### config.mk
export PLATFORM = ihp-sg13g2
export DESIGN_NAME = instr_fetch_queue
export DESIGN_NICKNAME = d
export VERILOG_FILES = /design/src/rtl/instr_fetch_queue.sv
export SDC_FILE = /design/constraint.sdc
export NUM_CORES = 1
export LEC_CHECK = 0
export BUFFER_PORTS_ARGS = -buffer_cell sg13g2_buf_4
export CORE_MARGIN = 22
export CORE_UTILIZATION = 26
export DETAILED_ROUTE_END_ITERATION = 10
export GPL_TIMING_DRIVEN = 0
export SLEW_MARGIN = 20
export SYNTH_ARGS = -nofsm -noshare
export SYNTH_HDL_FRONTEND = slang
export SYNTH_SLANG_ARGS = --single-unit
### constraint.sdc
create_clock -name clk -period 1.3 [get_ports clk]
set_clock_uncertainty 0.05 [all_clocks]
set_input_delay 0.13 -clock clk [delete_from_list [all_inputs] [get_ports clk]]
set_output_delay 0.13 -clock clk [all_outputs]
set_load 0.005 [all_outputs]
### src/rtl/instr_fetch_queue.sv
// instr_fetch_queue
// Instruction fetch front end for the multi-cycle core. It issues word-aligned
// requests to a synchronous instruction memory that answers one cycle later,
// and buffers the returned words in a small FIFO. The FIFO head is presented
// as `command`; the core pops it with `done`. A `redirect` flushes the queue
// and restarts fetch at a new PC.
//
// A FIFO slot is reserved for every outstanding response. Because of this, a
// request is only issued when the queued words plus the word in flight leave
// room. The FIFO therefore cannot overflow, and no backpressure on the memory
// side is needed.

module instr_fetch_queue #(
  parameter int unsigned DEPTH    = 4,
  parameter logic [31:0] RESET_PC = 32'h0000_0000
) (
  input  logic                     clk,
  input  logic                     reset,
  input  logic                     run,
  output logic [31:0]              mem_addr,
  output logic                     mem_req,
  input  logic [31:0]              mem_rdata,
  input  logic                     redirect,
  input  logic [31:0]              redirect_pc,
  input  logic                     done,
  output logic [31:0]              command,
  output logic                     cmd_valid,
  output logic [$clog2(DEPTH):0]   count
);

  localparam int unsigned PW  = $clog2(DEPTH);
  localparam int unsigned CW  = PW + 1;
  localparam logic [31:0] NOP = 32'h0000_0013;

  logic [31:0]   fetch_pc;
  logic [PW-1:0] rd_ptr;
  logic [PW-1:0] wr_ptr;
  logic [CW-1:0] occ;
  logic          inflight;
  logic          squash;
  logic [31:0]   fifo_mem [DEPTH];

  logic [CW:0]   reserved;
  logic          room;
  logic          push;
  logic          pop;

  // Decide whether a request may go out this cycle. Also decide which
  // queue operations take effect on the coming edge.
  // A pop in the same cycle is deliberately not counted as free space.
  always_comb begin
    reserved = {1'b0, occ} + (CW+1)'(inflight);
    room     = reserved < (CW+1)'(DEPTH);
    mem_req  = run & ~redirect & ~reset & room;
    push     = inflight & ~squash & ~redirect;
    pop      = done & cmd_valid & ~redirect;
  end

  assign mem_addr  = fetch_pc;
  assign cmd_valid = (occ != '0);
  assign command   = cmd_valid ? fifo_mem[rd_ptr] : NOP;
  assign count     = occ;

  // Capture the returning instruction word into the FIFO storage.
  always_ff @(posedge clk) begin
    if (!reset && push) begin
      fifo_mem[wr_ptr] <= mem_rdata;
    end
  end

  // Fetch PC, queue pointers/occupancy and response tracking.
  // Redirect outranks fetch, response and pop.
  always_ff @(posedge clk) begin
    if (reset) begin
      fetch_pc <= RESET_PC;
      rd_ptr   <= '0;
      wr_ptr   <= '0;
      occ      <= '0;
      inflight <= 1'b0;
      squash   <= 1'b0;
    end else if (redirect) begin
      fetch_pc <= redirect_pc & 32'hFFFF_FFFC;
      rd_ptr   <= '0;
      wr_ptr   <= '0;
      occ      <= '0;
      // No request goes out during a redirect, so nothing new is in flight.
      inflight <= 1'b0;
      squash   <= inflight;
    end else begin
      squash   <= 1'b0;
      inflight <= mem_req;
      if (mem_req) begin
        fetch_pc <= fetch_pc + 32'd4;
      end
      if (push) begin
        wr_ptr <= wr_ptr + PW'(1);
      end
      if (pop) begin
        rd_ptr <= rd_ptr + PW'(1);
      end
      unique case ({push, pop})
        2'b10:   occ <= occ + CW'(1);
        2'b01:   occ <= occ - CW'(1);
        default: occ <= occ;
      endcase
    end
  end

endmodule

### ihp-sg13g2_excerpts/config.mk
# Some lines of ihp-sg13g2/config.mk
# The design's config.mk overrides what is set with ?=.
export DONT_USE_CELLS += \
sg13g2_lgcp_1 \
sg13g2_sighold \
sg13g2_slgcp_1 \
sg13g2_dfrbp_2
export CORE_MARGIN ?= 17.5
export PLACE_DENSITY ?= 0.65
export MIN_ROUTING_LAYER    ?= Metal2
export MAX_ROUTING_LAYER    ?= Metal5
### ihp-sg13g2_excerpts/tech.lef
# Some lines of ihp-sg13g2/lef/sg13g2_tech.lef
LAYER Metal2
  TYPE ROUTING ;
  DIRECTION VERTICAL ;
  PITCH 0.48 ;
  WIDTH 0.20 ;
END Metal2
LAYER Metal3
  TYPE ROUTING ;
  DIRECTION HORIZONTAL ;
  PITCH 0.42 ;
  WIDTH 0.20 ;
END Metal3
LAYER Metal4
  TYPE ROUTING ;
  DIRECTION VERTICAL ;
  PITCH 0.48 ;
  WIDTH 0.20 ;
END Metal4
LAYER Metal5
  TYPE ROUTING ;
  DIRECTION HORIZONTAL ;
  PITCH 0.42 ;
  WIDTH 0.20 ;
END Metal5
# Some lines of ihp-sg13g2/lef/sg13g2_stdcell.lef
SITE CoreSite
  CLASS CORE ;
  SIZE 0.48 BY 3.78 ;
END CoreSite
### ihp-sg13g2_excerpts/setRC.tcl
# Some lines of ihp-sg13g2/setRC.tcl
# Resistance in kohm and capacitance in pF, per um of wire. Final timing uses extracted values instead.
set_layer_rc -layer Metal2 -resistance 2.53519E-03 -capacitance 1.69121E-04
set_layer_rc -layer Metal3 -resistance 1.54329E-03 -capacitance 1.82832E-04
set_layer_rc -layer Metal4 -resistance 6.31424E-04 -capacitance 1.66454E-04
set_layer_rc -layer Metal5 -resistance 6.84051E-04 -capacitance 8.57431E-05
set_wire_rc -signal -resistance 2.07259E-03 -capacitance 1.73072E-04
set_wire_rc -clock -resistance 2.48603E-03 -capacitance 1.44812E-04
### ihp-sg13g2_excerpts/cells.lib
/* Parts of the Liberty data used for synthesis and timing (excerpt, values as in the source).
   Cells: for some kinds of gate, the type with the most total area after synthesis (run 1). Some
   cells of the worst setup path after synthesis (run 1) are included. Some of that path's arcs have
   their delay table, in full. Where several tables fit an arc's edges, the slowest sets its delay;
   tables that set no delay on this path are left out. The other tables are samples, cut to their
   first index points. Everything else is left out. */
/* ihp-sg13g2/lib/sg13g2_stdcell_typ_1p20V_25C.lib */
library (sg13g2_stdcell_typ_1p20V_25C) {
  delay_model : table_lookup;
  capacitive_load_unit (1,pf);
  leakage_power_unit : "1pW";
  time_unit : "1ns";
  voltage_unit : "1V";
  input_threshold_pct_fall : 50;
  input_threshold_pct_rise : 50;
  nom_temperature : 25;
  nom_voltage : 1.2;
  output_threshold_pct_fall : 50;
  output_threshold_pct_rise : 50;
  slew_lower_threshold_pct_fall : 20;
  slew_lower_threshold_pct_rise : 20;
  slew_upper_threshold_pct_fall : 80;
  slew_upper_threshold_pct_rise : 80;
  operating_conditions (sg13g2_stdcell_typ_1p20V_25C) {
    process : 1;
    temperature : 25;
    voltage : 1.2;
  }
  power_lut_template (POWER_7x7ds1) {
    variable_1 : input_transition_time;
    variable_2 : total_output_net_capacitance;
  }
  lu_table_template (TIMING_DELAY_7x7ds1) {
    variable_1 : input_net_transition;
    variable_2 : total_output_net_capacitance;
  }
  power_lut_template (passive_POWER_7x1ds1) {
    variable_1 : input_transition_time;
  }
  cell (sg13g2_and2_1) {
    area : 9.072;
    cell_leakage_power : 137.61;
    pin (X) {
      direction : "output";
      function : "(A*B)";
    }
    pin (A) {
      direction : "input";
      capacitance : 0.00254256;
      rise_capacitance : 0.00254437;
      fall_capacitance : 0.00254074;
    }
    pin (B) {
      direction : "input";
      capacitance : 0.00253612;
      rise_capacitance : 0.0025895;
      fall_capacitance : 0.00248274;
    }
  }
  cell (sg13g2_buf_1) {
    area : 7.2576;
    cell_leakage_power : 110.317;
    pin (X) {
      direction : "output";
      function : "A";
    }
    pin (A) {
      direction : "input";
      capacitance : 0.00226339;
      rise_capacitance : 0.00229273;
      fall_capacitance : 0.00223405;
    }
  }
  cell (sg13g2_dfrbpq_1) {
    area : 48.9888;
    cell_leakage_power : 510.516;
    pin (Q) {
      direction : "output";
      function : "IQ";
    }
    pin (CLK) {
      direction : "input";
      capacitance : 0.00276968;
      rise_capacitance : 0.00296935;
      fall_capacitance : 0.00253673;
      internal_power () {
        rise_power (passive_POWER_7x1ds1) {
          index_1 ("0.0186, 0.0966");
          values ( \
            "0.0110468, 0.0106605" \
          );
        }
      }
    }
    pin (D) {
      direction : "input";
      capacitance : 0.00141962;
      rise_capacitance : 0.00140953;
      fall_capacitance : 0.00142972;
    }
    pin (RESET_B) {
      direction : "input";
      capacitance : 0.00508666;
      rise_capacitance : 0.00509659;
      fall_capacitance : 0.00507838;
    }
    ff (IQ,IQN) {
      clear : "RESET_B'";
      clocked_on : "CLK";
      next_state : "D";
    }
  }
  cell (sg13g2_mux2_1) {
    area : 18.144;
    cell_leakage_power : 246.339;
    pin (X) {
      direction : "output";
      function : "(!S*A0)+(S*A1)";
      internal_power () {
        related_pin : "S";
        rise_power (POWER_7x7ds1) {
          index_1 ("0.0186, 0.0966, 0.174");
          index_2 ("0.001, 0.0234, 0.039");
          values ( \
            "0.00907677, 0.00945737, 0.00948487", \
            "0.00898543, 0.00934673, 0.00940513", \
            "0.00895423, 0.00924473, 0.00930633" \
          );
        }
      }
    }
    pin (A0) {
      direction : "input";
      capacitance : 0.00278055;
      rise_capacitance : 0.00282301;
      fall_capacitance : 0.00273808;
    }
    pin (A1) {
      direction : "input";
      capacitance : 0.00288461;
      rise_capacitance : 0.0029269;
      fall_capacitance : 0.00284232;
    }
    pin (S) {
      direction : "input";
      capacitance : 0.00505031;
      rise_capacitance : 0.00509659;
      fall_capacitance : 0.00500403;
    }
  }
  cell (sg13g2_o21ai_1) {
    area : 9.072;
    pin (Y) {
      direction : "output";
      function : "!((A1+A2)*B1)";
      timing () {
        related_pin : "A2";
        timing_sense : negative_unate;
        timing_type : combinational;
        cell_fall (TIMING_DELAY_7x7ds1) {
          index_1 ("0.0186, 0.0966, 0.174, 0.3294, 0.6408, 1.263, 2.5074");
          index_2 ("0.001, 0.0234, 0.039, 0.0648, 0.108, 0.18, 0.3");
          values ( \
            "0.0393224, 0.133673, 0.19786, 0.304057, 0.481726, 0.777599, 1.27088", \
            "0.0625656, 0.168741, 0.233757, 0.340186, 0.518086, 0.81456, 1.30742", \
            "0.0752713, 0.197652, 0.26575, 0.373535, 0.551716, 0.848064, 1.34173", \
            "0.0903018, 0.244209, 0.320506, 0.435625, 0.617644, 0.914489, 1.40805", \
            "0.105905, 0.314431, 0.408094, 0.540585, 0.739224, 1.04678, 1.54334", \
            "0.119384, 0.412472, 0.536391, 0.703169, 0.938571, 1.28172, 1.80436", \
            "0.127418, 0.532428, 0.707497, 0.935265, 1.23622, 1.65535, 2.25106" \
          );
        }
      }
    }
    pin (A1) {
      direction : "input";
      capacitance : 0.00337155;
      rise_capacitance : 0.00346418;
      fall_capacitance : 0.00327892;
    }
    pin (A2) {
      direction : "input";
      capacitance : 0.0033406;
      rise_capacitance : 0.00352754;
      fall_capacitance : 0.00315366;
    }
    pin (B1) {
      direction : "input";
      capacitance : 0.00320963;
      rise_capacitance : 0.00329962;
      fall_capacitance : 0.00311964;
    }
  }
  cell (sg13g2_or4_1) {
    area : 14.5152;
    pin (X) {
      direction : "output";
      function : "(A+B+C+D)";
      timing () {
        related_pin : "A";
        timing_sense : positive_unate;
        timing_type : combinational;
        cell_fall (TIMING_DELAY_7x7ds1) {
          index_1 ("0.0186, 0.0966, 0.174, 0.3294, 0.6408, 1.263, 2.5074");
          index_2 ("0.001, 0.0234, 0.039, 0.0648, 0.108, 0.18, 0.3");
          values ( \
            "0.186325, 0.273292, 0.314355, 0.376627, 0.47518, 0.635858, 0.90263", \
            "0.21251, 0.299456, 0.341238, 0.403, 0.501472, 0.662333, 0.928837", \
            "0.231399, 0.318971, 0.360401, 0.422785, 0.520952, 0.681753, 0.948369", \
            "0.259576, 0.349301, 0.391453, 0.454151, 0.552887, 0.713769, 0.980452", \
            "0.297874, 0.392412, 0.436033, 0.500334, 0.599201, 0.760749, 1.0277", \
            "0.342544, 0.448359, 0.494647, 0.560988, 0.661532, 0.823234, 1.09098", \
            "0.390952, 0.517973, 0.570618, 0.642783, 0.748923, 0.912335, 1.18113" \
          );
        }
      }
    }
    pin (A) {
      direction : "input";
      capacitance : 0.00258785;
      rise_capacitance : 0.00260102;
      fall_capacitance : 0.00257468;
    }
    pin (B) {
      direction : "input";
      capacitance : 0.00249715;
      rise_capacitance : 0.00253225;
      fall_capacitance : 0.00246206;
    }
    pin (C) {
      direction : "input";
      capacitance : 0.00246439;
      rise_capacitance : 0.00251537;
      fall_capacitance : 0.00241342;
    }
    pin (D) {
      direction : "input";
      capacitance : 0.00238229;
      rise_capacitance : 0.00248657;
      fall_capacitance : 0.00227801;
    }
  }
  cell (sg13g2_xnor2_1) {
    area : 14.5152;
    pin (Y) {
      direction : "output";
      function : "!(A^B)";
      timing () {
        related_pin : "B";
        timing_sense : positive_unate;
        timing_type : combinational;
        when : "A";
        cell_rise (TIMING_DELAY_7x7ds1) {
          index_1 ("0.0186, 0.0966, 0.174, 0.3294, 0.6408, 1.263, 2.5074");
          index_2 ("0.001, 0.0234, 0.039, 0.0648, 0.108, 0.18, 0.3");
          values ( \
            "0.0680719, 0.134896, 0.177704, 0.248856, 0.36832, 0.567506, 0.899342", \
            "0.100331, 0.168662, 0.211868, 0.283028, 0.402285, 0.601294, 0.933372", \
            "0.121679, 0.190904, 0.234317, 0.305513, 0.424818, 0.623668, 0.955764", \
            "0.151833, 0.223555, 0.266759, 0.337825, 0.457747, 0.656362, 0.988317", \
            "0.193827, 0.272249, 0.315637, 0.386263, 0.505466, 0.704191, 1.03646", \
            "0.248798, 0.339586, 0.384086, 0.45566, 0.573466, 0.77121, 1.1025", \
            "0.320612, 0.432492, 0.480335, 0.552726, 0.672576, 0.87284, 1.20327" \
          );
        }
      }
    }
    pin (A) {
      direction : "input";
      capacitance : 0.00562179;
      rise_capacitance : 0.00565498;
      fall_capacitance : 0.0055886;
    }
    pin (B) {
      direction : "input";
      capacitance : 0.00508831;
      rise_capacitance : 0.00510961;
      fall_capacitance : 0.00506701;
    }
  }
}
Use of the excerpt's cells after synthesis (run 1)
- instances and area (cell ; number ; area (um^2)):
    dfrbpq_1 ; 169 ; 8279.1
    mux2_1 ; 136 ; 2467.6
    and2_1 ; 38 ; 344.7
    buf_1 ; 33 ; 239.5
    o21ai_1 ; 23 ; 208.7
    xnor2_1 ; 6 ; 87.1
    or4_1 ; 1 ; 14.5
    other types (28) ; 251 ; 3334.3
    all cells ; 657 ; 14975.5

Worst setup path after synthesis (run 1), arc by arc
OpenSTA, ideal clock, no wires.
- kind: reg-to-reg
- launch clock arrival: 0.0000 ns
- arc by arc (cell ; timing arc ; edges ; slew at the input (ns) ; fanout ; load capacitance (pF) ; cell delay (ns) ; output arrival (ns)):
    dfrbpq_1 ; CLK -> Q ; rise -> rise ; 0.0000 ; 5 ; 0.0171 ; 0.1942 ; 0.1942
    nand4_1 ; C -> Y ; rise -> fall ; 0.0791 ; 5 ; 0.0175 ; 0.2325 ; 0.4267
    or4_1 ; A -> X ; fall -> fall ; 0.2245 ; 1 ; 0.0036 ; 0.2506 ; 0.6773
    buf_4 ; A -> X ; fall -> fall ; 0.0452 ; 8 ; 0.0260 ; 0.0926 ; 0.7699
    nor4_1 ; B -> Y ; fall -> rise ; 0.0354 ; 1 ; 0.0051 ; 0.1654 ; 0.9353
    xnor2_1 ; B -> Y ; rise -> rise ; 0.1638 ; 1 ; 0.0035 ; 0.1267 ; 1.0620
    o21ai_1 ; A2 -> Y ; rise -> fall ; 0.0833 ; 1 ; 0.0014 ; 0.0606 ; 1.1226
- data arrival time: 1.1226 ns
- data required time: 1.1268 ns
- path slack: 0.0042 ns

==> impl_results.md, run 1 <==
* Outcome: complete, but fails checks
* Failing checks: fanout limit, setup timing
* Hold crit path type: input pin to flop
* Detailed Place HPWL at 25500 um
* Launching element type of the critical path: flop
* Core region area at 0.0570 sq mm
* Clock tree from TritonCTS: built
* Hold wc startpoint: redirect
* Worst Hold Slack at 0.0595 ns
* Clock root cell: buf_8
* Total global routing overflow at 0
* Launching element of the worst setup path: mem_addr[12]$_SDFFE_PP0P_
* Number of clock sinks seen by CTS at 169
* Length of the first detailed-routing pass in iterations at 4
* Arrival time at the worst endpoint at 1.61 ns
* Commonest register cell after synthesis: dfrbpq_1
* Max-fanout violation count at 1
* Sequential cell area at 0.00832 sq mm
* Worst Path Class, Setup: flop to flop
* Critical Path Slowest Stage Cell: nor4_2
* Input/output buffers at 132
* Final RePlAce weighted congestion at 0.530
* Final ANT Viol Nets at 0
* Leakage at 2350 nW
* First-pass GRT wire length at 53800 um
* Ports at 138
* Relative max-transition margin at 88.3%
* Setup repair after global routing missed its margin: yes
* Initial standard-cell utilization of the core at 26.3%
* Vias per cell at 5.45
* Width of the die at 284 um
* Crit path buffers/inverters at 5
* Transition at the pin with the smallest max-transition slack at 0.292 ns
* Critical path endpoint category: flop
* Clock slew seen by the registers of the worst setup and hold paths at 0.03 ns
* Required @ worst endpoint at 1.49 ns
* Post-synth top cells: dfrbpq_1, mux2_1, and2_1, buf_1, mux4_1
* Cts bufs inserted at 49
* Fraction of layout cells with a size suffix above 1 at 26.9%
* Clock network latency to the later pin of the worst-skew pair at 0.36 ns
* Distinct cell type count of the synthesized netlist at 35
* Post-layout min period at 1.42 ns
* Final count of hold timing violations at 0
* Overall fraction of global-route tracks in use at 5.86%
* Final number of setup-violating endpoints at 48
* Syn Inst Count at 657
* Worst-case setup slack after placement at -0.957 ns
* Nets at 1255
* Die footprint at 0.0807 sq mm
* Crit path max fanout at 6
* Yosys synthesis warning count at 1
* Fmax achieved at 0.705 GHz
* Vertical die dimension at 284 um
* Total count of max-transition violations in the final report at 0
* Number of antenna violations at the first check in global routing at 0
* Post-route DRC at 0
* Routed via count at 6502
* Detailed router's first-iteration violation count at 240
* Number of fillers in the final layout at 3359
* Hold Path Cell Cnt at 4
* Flip-flop and latch count after synthesis at 169
* Worst-case clock buffer depth at 3
* Post-DR wirelength/cell at 29.9 um
* MaxCap Viol Count at 0
* Beginning of the worst register-to-register path: mem_addr[12]$_SDFFE_PP0P_
* Maximum vdd ir drop at 7030 uV
* Post-synthesis instance area at 0.0150 sq mm
* Multi-input combinational cell area at 0.00627 sq mm
* Mean area per synthesized cell at 22.8 sq um
* Cell types with the largest area share after synthesis: dfrbpq_1, mux2_1, mux4_1
* DP Area at 0.0184 sq mm
* Final TNS setup at -2.65 ns
* Relative area change from synthesis to final layout at 52.9%
* Leading cell type by number of instances after synthesis: dfrbpq_1
* Non-filler instance count after layout at 1193
* Total wire length at 35700 um
* Row count at 63
* Pwr Total at 14.2 mW
* Cell-by-cell trace of the critical path: nand4_1, buf_2, buf_8, nor4_2, buf_8, buf_16, nand4_1, buf_1, o21ai_1, a21oi_1
* Total number of H-tree levels at 5
* Delay of the slowest cell on the worst path at 0.20 ns
* Final setup margin at -0.118 ns
* Fraction of post-synthesis cell area in the top cell type by area at 55.3%
* Antenna Diode Count at 0
* Post-route clock period utilization at 109%
* Yosys top cell by area: dfrbpq_1
* Final core utilization at 40.1%
* Post-route design area at 0.0229 sq mm
* Number of cells on the worst reg-to-reg path at 10
* Largest net degree at the start of global routing at 17
* Logic depth of the worst path, buffers included at 10
* Register area share after synthesis at 55.3%
* Vias in the first global route at 7128
* CP top delay family: buffers and inverters
* Total power divided by cell area at 621 mW/mm^2
* Post-Place Cells at 996
* Tapcell count at 0
[sequential cells by signal, summed over array words and instances, names as in the netlist, named ones only]
signal    count
fifo_mem    128
mem_addr     30
count         3
rd_ptr        2
wr_ptr        2
inflight      1
squash        1
[placed cells by master, fill, tap and decap left out, types with 29 or more instances in the layout]
cell and n:
mux4_1 32, and2_1 36, buf_8 73, dfrbpq_1 148, dlygate4sd3_1 65, tiehi 169, buf_1 73, buf_4 141
mux2_1 136, buf_16 29
[worst paths after layout]
path | to | slack, ns
max | mem_addr[26]$_SDFFE_PP0P_ | -0.12
min | mem_addr[10]$_SDFFE_PP0P_ | 0.06
max reg2reg | mem_addr[26]$_SDFFE_PP0P_ | -0.12
min reg2reg | squash$_SDFF_PP0_ | 0.25
[routing by layer]
layer	global-route usage (%)	part of all wire, %	wire length (um)
Metal2	14.1	54	19100
Metal3	9.72	45	16100
Metal4	0	1.3	465
Metal5	0	0	0
[cell type report]
cell class | count | share of cell area [%]
Sequential cell | 169 | 36.3
Timing Repair Buffer | 312 | 20.8
Clock inverter | 9 | 0.214
Inverter | 15 | 0.404
Clock buffer | 49 | 6.57
Tie cell | 171 | 5.42
Buffer | 48 | 2.85
Multi-Input combinational cell | 420 | 27.4
[logic make-up (layout without fill, tap and decap cells)]
group,count (synthesis),in the layout,synth area share [%]
and+or+nand+nor,173,173,10.8
DFF,169,169,55.3
muxes,168,168,24.6
AOI/OAI and AO/OA,70,70,4.59
buffers and inverters,66,433,3.77
xor gates and xnor gates,9,9,0.872
other,2,171,0.0969
[tightest hold or removal path: stages]
cell and delay, ns:
buf_4 0.08, nand2b_1 0.07, mux2_1 0.09, a21oi_1 0.05
[report_power, final]
group / internal [mW] / switching (mW)
Sequential: 7.47 / 0.120
Combinational: 0.721 / 0.389
Clock: 3.67 / 1.84
[repair_timing]
item                                    CTS  global route
endpoints found under the setup margin  191           123
setup buffers                            65            16
hold buffers                             65             0
pin swaps                                46            33
resized for setup                       159            46
hold endpoints to repair                161             0
Power figures use the tool's default switching activity.
==> run 2: changes to the inputs <==
==> constraint.sdc (replaced) <==
create_clock -name clk -period 1.2 [get_ports clk]
set_clock_uncertainty 0.05 [all_clocks]
set_input_delay 0.12 -clock clk [delete_from_list [all_inputs] [get_ports clk]]
set_output_delay 0.12 -clock clk [all_outputs]
set_load 0.005 [all_outputs]
==> run 2 against run 1 <==
Effect of this change: the run still ends with fanout limit, setup timing unresolved; setup slack worse by 0.090 ns; first-iteration DRC count unchanged; combinational power up 12%; die area unchanged; core utilization up 1.5 points; maximum frequency up 0.74%; wire length up 0.32%; critical path depth down 2.
==> impl_results.md, run 2 (synthesized netlist as in run 1, its figures left out) <==
* Core region area at 0.0570 sq mm
* Max-fanout violation count at 1
* Length of the first detailed-routing pass in iterations at 4
* Logic depth of the worst path, buffers included at 8
* Overall fraction of global-route tracks in use at 5.79%
* Largest net degree at the start of global routing at 17
* Beginning of the worst register-to-register path: mem_addr[5]$_SDFFE_PP0P_
* Post-route design area at 0.0237 sq mm
* Routed via count at 6552
* Leading cell type in the layout, fill and taps excluded: tiehi
* Detailed Place HPWL at 25500 um
* Post-Place Cells at 996
* Final core utilization at 41.6%
* Input/output buffers at 132
* Last element of the critical path: mem_addr[26]$_SDFFE_PP0P_
* Post-route DRC at 0
* Launching element of the worst setup path: mem_addr[5]$_SDFFE_PP0P_
* Total Metal4 wirelength after detailed routing at 680 um
* Most prevalent standard cell on the critical path: nand4_1
* Clock root cell: buf_8
* Final setup margin at -0.207 ns
* Initial standard-cell utilization of the core at 26.3%
* DP Area at 0.0184 sq mm
* Fmax achieved at 0.711 GHz
* First-pass GRT wire length at 53200 um
* Relative max-transition margin at 87.0%
* Delay of the slowest cell on the worst path at 0.23 ns
* Crit path buffers/inverters at 3
* Multi-input combinational cell area at 0.00632 sq mm
* Clock network latency to the later pin of the worst-skew pair at 0.36 ns
* Worst-case clock buffer depth at 3
* R2r endpoint: mem_addr[26]$_SDFFE_PP0P_
* Crit path max fanout at 6
* Maximum vdd ir drop at 22000 uV
* Clock slew seen by the registers of the worst setup and hold paths at 0.03 ns
* Slack of the worst reg-to-reg path at -0.21 ns
* Max FFs per register at 128
* Post-DR wirelength/cell at 29.5 um
* Number of clock sinks seen by CTS at 169
* Vias in the first global route at 7241
* Post-route clock period utilization at 117%
* Setup repair after global routing missed its margin: yes
* MaxCap Viol Count at 0
* Final ANT Viol Nets at 0
* Ports at 138
* Final number of setup-violating endpoints at 113
* Worst Path Class, Setup: flop to flop
* Hold crit path type: input pin to flop
* CP top delay family: simple AND/OR/NAND/NOR gates
* Final RePlAce weighted congestion at 0.533
* Sequential cell area at 0.00832 sq mm
* Vias per cell at 5.39
* Detailed router's first-iteration violation count at 240
* Width of the die at 284 um
* Transition at the pin with the smallest max-transition slack at 0.326 ns
* Total wire length at 35800 um
* Final count of hold timing violations at 0
* Tapcell count at 0
* Number of fillers in the final layout at 3324
* Non-filler instance count after layout at 1216
* Post-route Metal2 wirelength at 19300 um
* Cell-by-cell trace of the critical path: nand4_1, nor4_2, buf_8, buf_16, nand4_1, buf_1, o21ai_1, a21oi_1
* Critical path endpoint category: flop
* Relative area change from synthesis to final layout at 58.6%
* Total count of max-transition violations in the final report at 0
* Failing checks: fanout limit, setup timing
* Leakage at 2310 nW
* Critical Path Slowest Stage Cell: nor4_2
* Total number of H-tree levels at 5
* Arrival time at the worst endpoint at 1.60 ns
* Number of antenna violations at the first check in global routing at 0
* Vertical die dimension at 284 um
* Nets at 1278
* Sum of Metal3 wire segment lengths after detailed routing at 15900 um
* Total global routing overflow at 0
* Post-layout min period at 1.41 ns
* Register ranked first by flip-flop count: fifo_mem
* Total power divided by cell area at 648 mW/mm^2
* Most used cells in the layout excluding fill and tap cells: tiehi, dfrbpq_1, buf_4
* Die footprint at 0.0807 sq mm
* Outcome: complete, but fails checks
* Number of cells on the worst reg-to-reg path at 8
* Launching element type of the critical path: flop
* Antenna Diode Count at 0
* Clock tree from TritonCTS: built
* Fraction of layout cells with a size suffix above 1 at 28.8%
* Cts bufs inserted at 49
* Pwr Total at 15.4 mW
* Row count at 63
* Required @ worst endpoint at 1.39 ns
run 2: per-layer routing:
layer   track usage [%]  part of all wire [%]  vias to the layer above
Metal5                0                 0.011                        -
Metal4           0.0267                   1.9                        2
Metal3             9.51                    44                      106
Metal2             14.1                    54                     2948
Metal1                -                     -                     3496
run 2: worst min-delay path by stage:
stage / startpoint / to / slack [ns] / depth (start not counted)
6_report: redirect / mem_addr[11]$_SDFFE_PP0P_ / 0.05 / 4
5_1_grt: redirect / mem_addr[10]$_SDFFE_PP0P_ / 0.05 / 4
4_1_cts: redirect / mem_addr[11]$_SDFFE_PP0P_ / 0.03 / 4
3_5_place_dp: inflight$_SDFF_PP0_ / squash$_SDFF_PP0_ / 0.24 / 1
3_3_place_gp: inflight$_SDFF_PP0_ / squash$_SDFF_PP0_ / 0.24 / 1
2_1_floorplan: redirect_pc[11] / mem_addr[11]$_SDFFE_PP0P_ / 0.18 / 2
run 2: final cells by class:
| class | count | area share (%) |
|---|---|---|
| buffer | 44 | 3.35 |
| timing repair buffer | 339 | 22.8 |
| clock inverter | 9 | 0.206 |
| clock buffer | 49 | 6.33 |
| multi-input combinational | 420 | 26.6 |
| tie | 171 | 5.23 |
| sequential | 169 | 35.0 |
| inverter | 15 | 0.420 |
run 2: power by group:
group	total, mW	internal [mW]	switching, mW
combinational	1.24	0.819	0.425
sequential	8.23	8.09	0.135
clock	5.93	3.98	1.95
run 2: repair_timing:
action,CTS,global route
endpoints found under the hold margin,161,0
hold buffers,64,0
pin swaps,46,47
endpoints found under the setup margin,198,128
resized for setup,196,76
setup buffers,70,45
run 2: worst register-to-register path: cells and delay by family (launching register included):
kind	cells	stage delay (ns)
and+or+nand+nor	3	0.58
buffers and inverters	3	0.32
AOI/OAI and AO/OA	2	0.14
DFF	1	0.19
run 2: through the flow:
step	hold slack (ns)	setup slack, ns	TNS, ns
global placement	0.240	-0.569	-54.01
CTS	0.0315	-0.229	-8.30
detailed placement	0.241	-0.829	-105.17
finish	0.0490	-0.207	-7.50
floorplan	0.180	0.000357	0
global route	0.0547	-0.259	-13.20
==> run 3: changes to the inputs <==
--- a/config.mk
+++ b/config.mk
@@ -10,7 +10,9 @@
 export CORE_UTILIZATION = 26
 export DETAILED_ROUTE_END_ITERATION = 10
 export GPL_TIMING_DRIVEN = 0
+export SETUP_SLACK_MARGIN = 0.3
 export SLEW_MARGIN = 20
 export SYNTH_ARGS = -nofsm -noshare
 export SYNTH_HDL_FRONTEND = slang
 export SYNTH_SLANG_ARGS = --single-unit
+export TNS_END_PERCENT = 100
==> run 3 against run 2 <==
Effect of this change: the flow still finishes with violations (fanout limit, setup timing); cell count rose by 2.8%; count of clock-buffer cells in the layout unchanged; core utilization grew 2.6 points; maximum frequency rose by 0.21%; setup slack better by 0.0029 ns; design area increased by 6.1%; clock power is essentially flat; largest power group unchanged.
==> impl_results.md, run 3 (synthesized netlist as in run 1, its figures left out) <==
* Cell-by-cell trace of the critical path: buf_8, nor2b_2, buf_1, nand4_1, buf_4, buf_1, nor3_2, mux2_1, a21oi_2
* Hold Path Cell Cnt at 4
* Most prevalent standard cell on the critical path: buf_1
* Delay of the slowest cell on the worst path at 0.21 ns
* Metal2 track utilization from global routing at 14.5%
* Metal3 usage in global routing at 9.70%
* Required @ worst endpoint at 1.39 ns
* Clock tree from TritonCTS: built
* Antenna Diode Count at 0
* Hold wc startpoint: redirect
* Final count of hold timing violations at 0
* Routed via count at 6649
* First-pass GRT wire length at 54800 um
* Critical Path Slowest Stage Cell: dfrbpq_2
* Pwr Total at 15.5 mW
* Clock root cell: buf_8
* Multi-input combinational cell area at 0.00632 sq mm
* Transition at the pin with the smallest max-transition slack at 0.313 ns
* Relative area change from synthesis to final layout at 68.3%
* Final ANT Viol Nets at 0
* Worst Hold Slack at 0.0486 ns
* Detailed router's first-iteration violation count at 276
* Max FFs per register at 128
* Leading cell type in the layout, fill and taps excluded: tiehi
* Ports at 138
* Critical path endpoint category: flop
* Total wire length at 36600 um
* Outcome: complete, but fails checks
* Post-route design area at 0.0252 sq mm
* Width of the die at 284 um
* Worst min-delay path endpoint: mem_addr[10]$_SDFFE_PP0P_
* Clock slew seen by the registers of the worst setup and hold paths at 0.03 ns
* Relative max-transition margin at 87.5%
* Fmax achieved at 0.712 GHz
* DP Area at 0.0188 sq mm
* Vertical die dimension at 284 um
* Final number of setup-violating endpoints at 191
* Final setup margin at -0.204 ns
* Register ranked first by flip-flop count: fifo_mem
* Peak-usage layer in the global routing report: Metal2
* Total number of H-tree levels at 5
* Fraction of layout cells with a size suffix above 1 at 31.6%
* Number of antenna violations at the first check in global routing at 0
* Failing checks: fanout limit, setup timing
* Total power divided by cell area at 616 mW/mm^2
* Input/output buffers at 132
* Setup repair after global routing missed its margin: yes
* Clock network latency to the later pin of the worst-skew pair at 0.36 ns
* Total count of max-transition violations in the final report at 0
* Max-fanout violation count at 1
* Sequential cell area at 0.00833 sq mm
* Number of clock sinks seen by CTS at 169
* Tapcell count at 0
* Number of fillers in the final layout at 3221
* Worst-case clock buffer depth at 3
* Post-route clock period utilization at 117%
* Crit path max fanout at 5
* Vias per cell at 5.32
* Post-route DRC at 0
* Maximum vdd ir drop at 18200 uV
* Hold crit path type: input pin to flop
* Initial standard-cell utilization of the core at 26.3%
* Final RePlAce weighted congestion at 0.544
* R2r endpoint: mem_addr[10]$_SDFFE_PP0P_
* Total global routing overflow at 0
* Nets at 1312
* Slack of the worst reg-to-reg path at -0.20 ns
* Length of the first detailed-routing pass in iterations at 4
* Detailed Place HPWL at 25400 um
* MaxCap Viol Count at 0
* Launching element type of the critical path: flop
* Most used cells in the layout excluding fill and tap cells: tiehi, dfrbpq_1, mux2_1
* Row count at 63
* Die footprint at 0.0807 sq mm
* Number of cells on the worst reg-to-reg path at 9
* Cts bufs inserted at 49
* Metal4 demand-to-capacity share in global routing at 0%
* Core region area at 0.0570 sq mm
* Post-layout min period at 1.40 ns
* Worst Path Class, Setup: flop to flop
* Largest net degree at the start of global routing at 17
* Post-DR wirelength/cell at 29.3 um
* Arrival time at the worst endpoint at 1.60 ns
* Vias in the first global route at 7347
* Beginning of the worst register-to-register path: count[2]$_SDFFE_PP0P_
* Overall fraction of global-route tracks in use at 5.93%
* Leakage at 2260 nW
-- run 3: worst max path at each step --
stage                                     end  slack, ns                 startpoint
floorplan           mem_addr[30]$_SDFFE_PP0P_       0.01  mem_addr[20]$_SDFFE_PP0P_
global placement    mem_addr[12]$_SDFFE_PP0P_      -0.31                   redirect
detailed placement  fifo_mem[0][10]$_DFFE_PP_      -0.78                   redirect
CTS                                command[6]      -0.23                       flop
global route        mem_addr[10]$_SDFFE_PP0P_      -0.28      count[1]$_SDFFE_PP0P_
finish              mem_addr[10]$_SDFFE_PP0P_      -0.20      count[2]$_SDFFE_PP0P_
-- run 3: through the flow --
stage	cells	setup slack [ns]	utilization [%]	setup TNS, ns
2_1_floorplan	826	0.0108	-	0
3_3_place_gp	958	-0.310	32.5	-14.46
3_5_place_dp	996	-0.784	33.0	-85.86
4_1_cts	1205	-0.228	42.4	-14.21
5_1_grt	1250	-0.282	44.2	-32.55
6_report	1250	-0.204	44.2	-21.56
-- run 3: final cells by class --
class | count | share of cell area [%]
clock buffer | 49 | 5.97
tie | 171 | 4.92
timing repair buffer | 366 | 25.6
inverter | 15 | 0.367
clock inverter | 9 | 0.194
multi-input combinational | 420 | 25.1
buffer | 51 | 4.84
sequential | 169 | 33.1
-- run 3: layer usage --
layer	wire, um	part of all wire (%)	vias up
Metal5	28	0.076	-
Metal4	439	1.2	4
Metal3	15900	43	108
Metal2	20300	55	2976
Metal1	-	-	3561
-- run 3: timing repair --
action / in CTS / in global routing
endpoints found under the setup margin: 221 / 218
pin swaps: 49 / 31
resized for setup: 232 / 73
hold buffers: 66 / 0
hold endpoints to repair: 161 / 0
cloned: 0 / 0
setup buffers: 85 / 45
-- run 3: critical path, delay by kind of cell, from the launching register on --
kind | cells | cell delay (ns)
compound gates | 1 | 0.07
flops | 1 | 0.21
buf+inv | 4 | 0.43
mux | 1 | 0.20
simple gates | 3 | 0.32
-- run 3: power breakdown --
part | switching [mW] | total (mW) | internal (mW)
clock | 1.96 | 5.94 | 3.98
sequential | 0.140 | 8.24 | 8.10
combinational | 0.445 | 1.35 | 0.909
total | 2.55 | 15.5 | 13.0
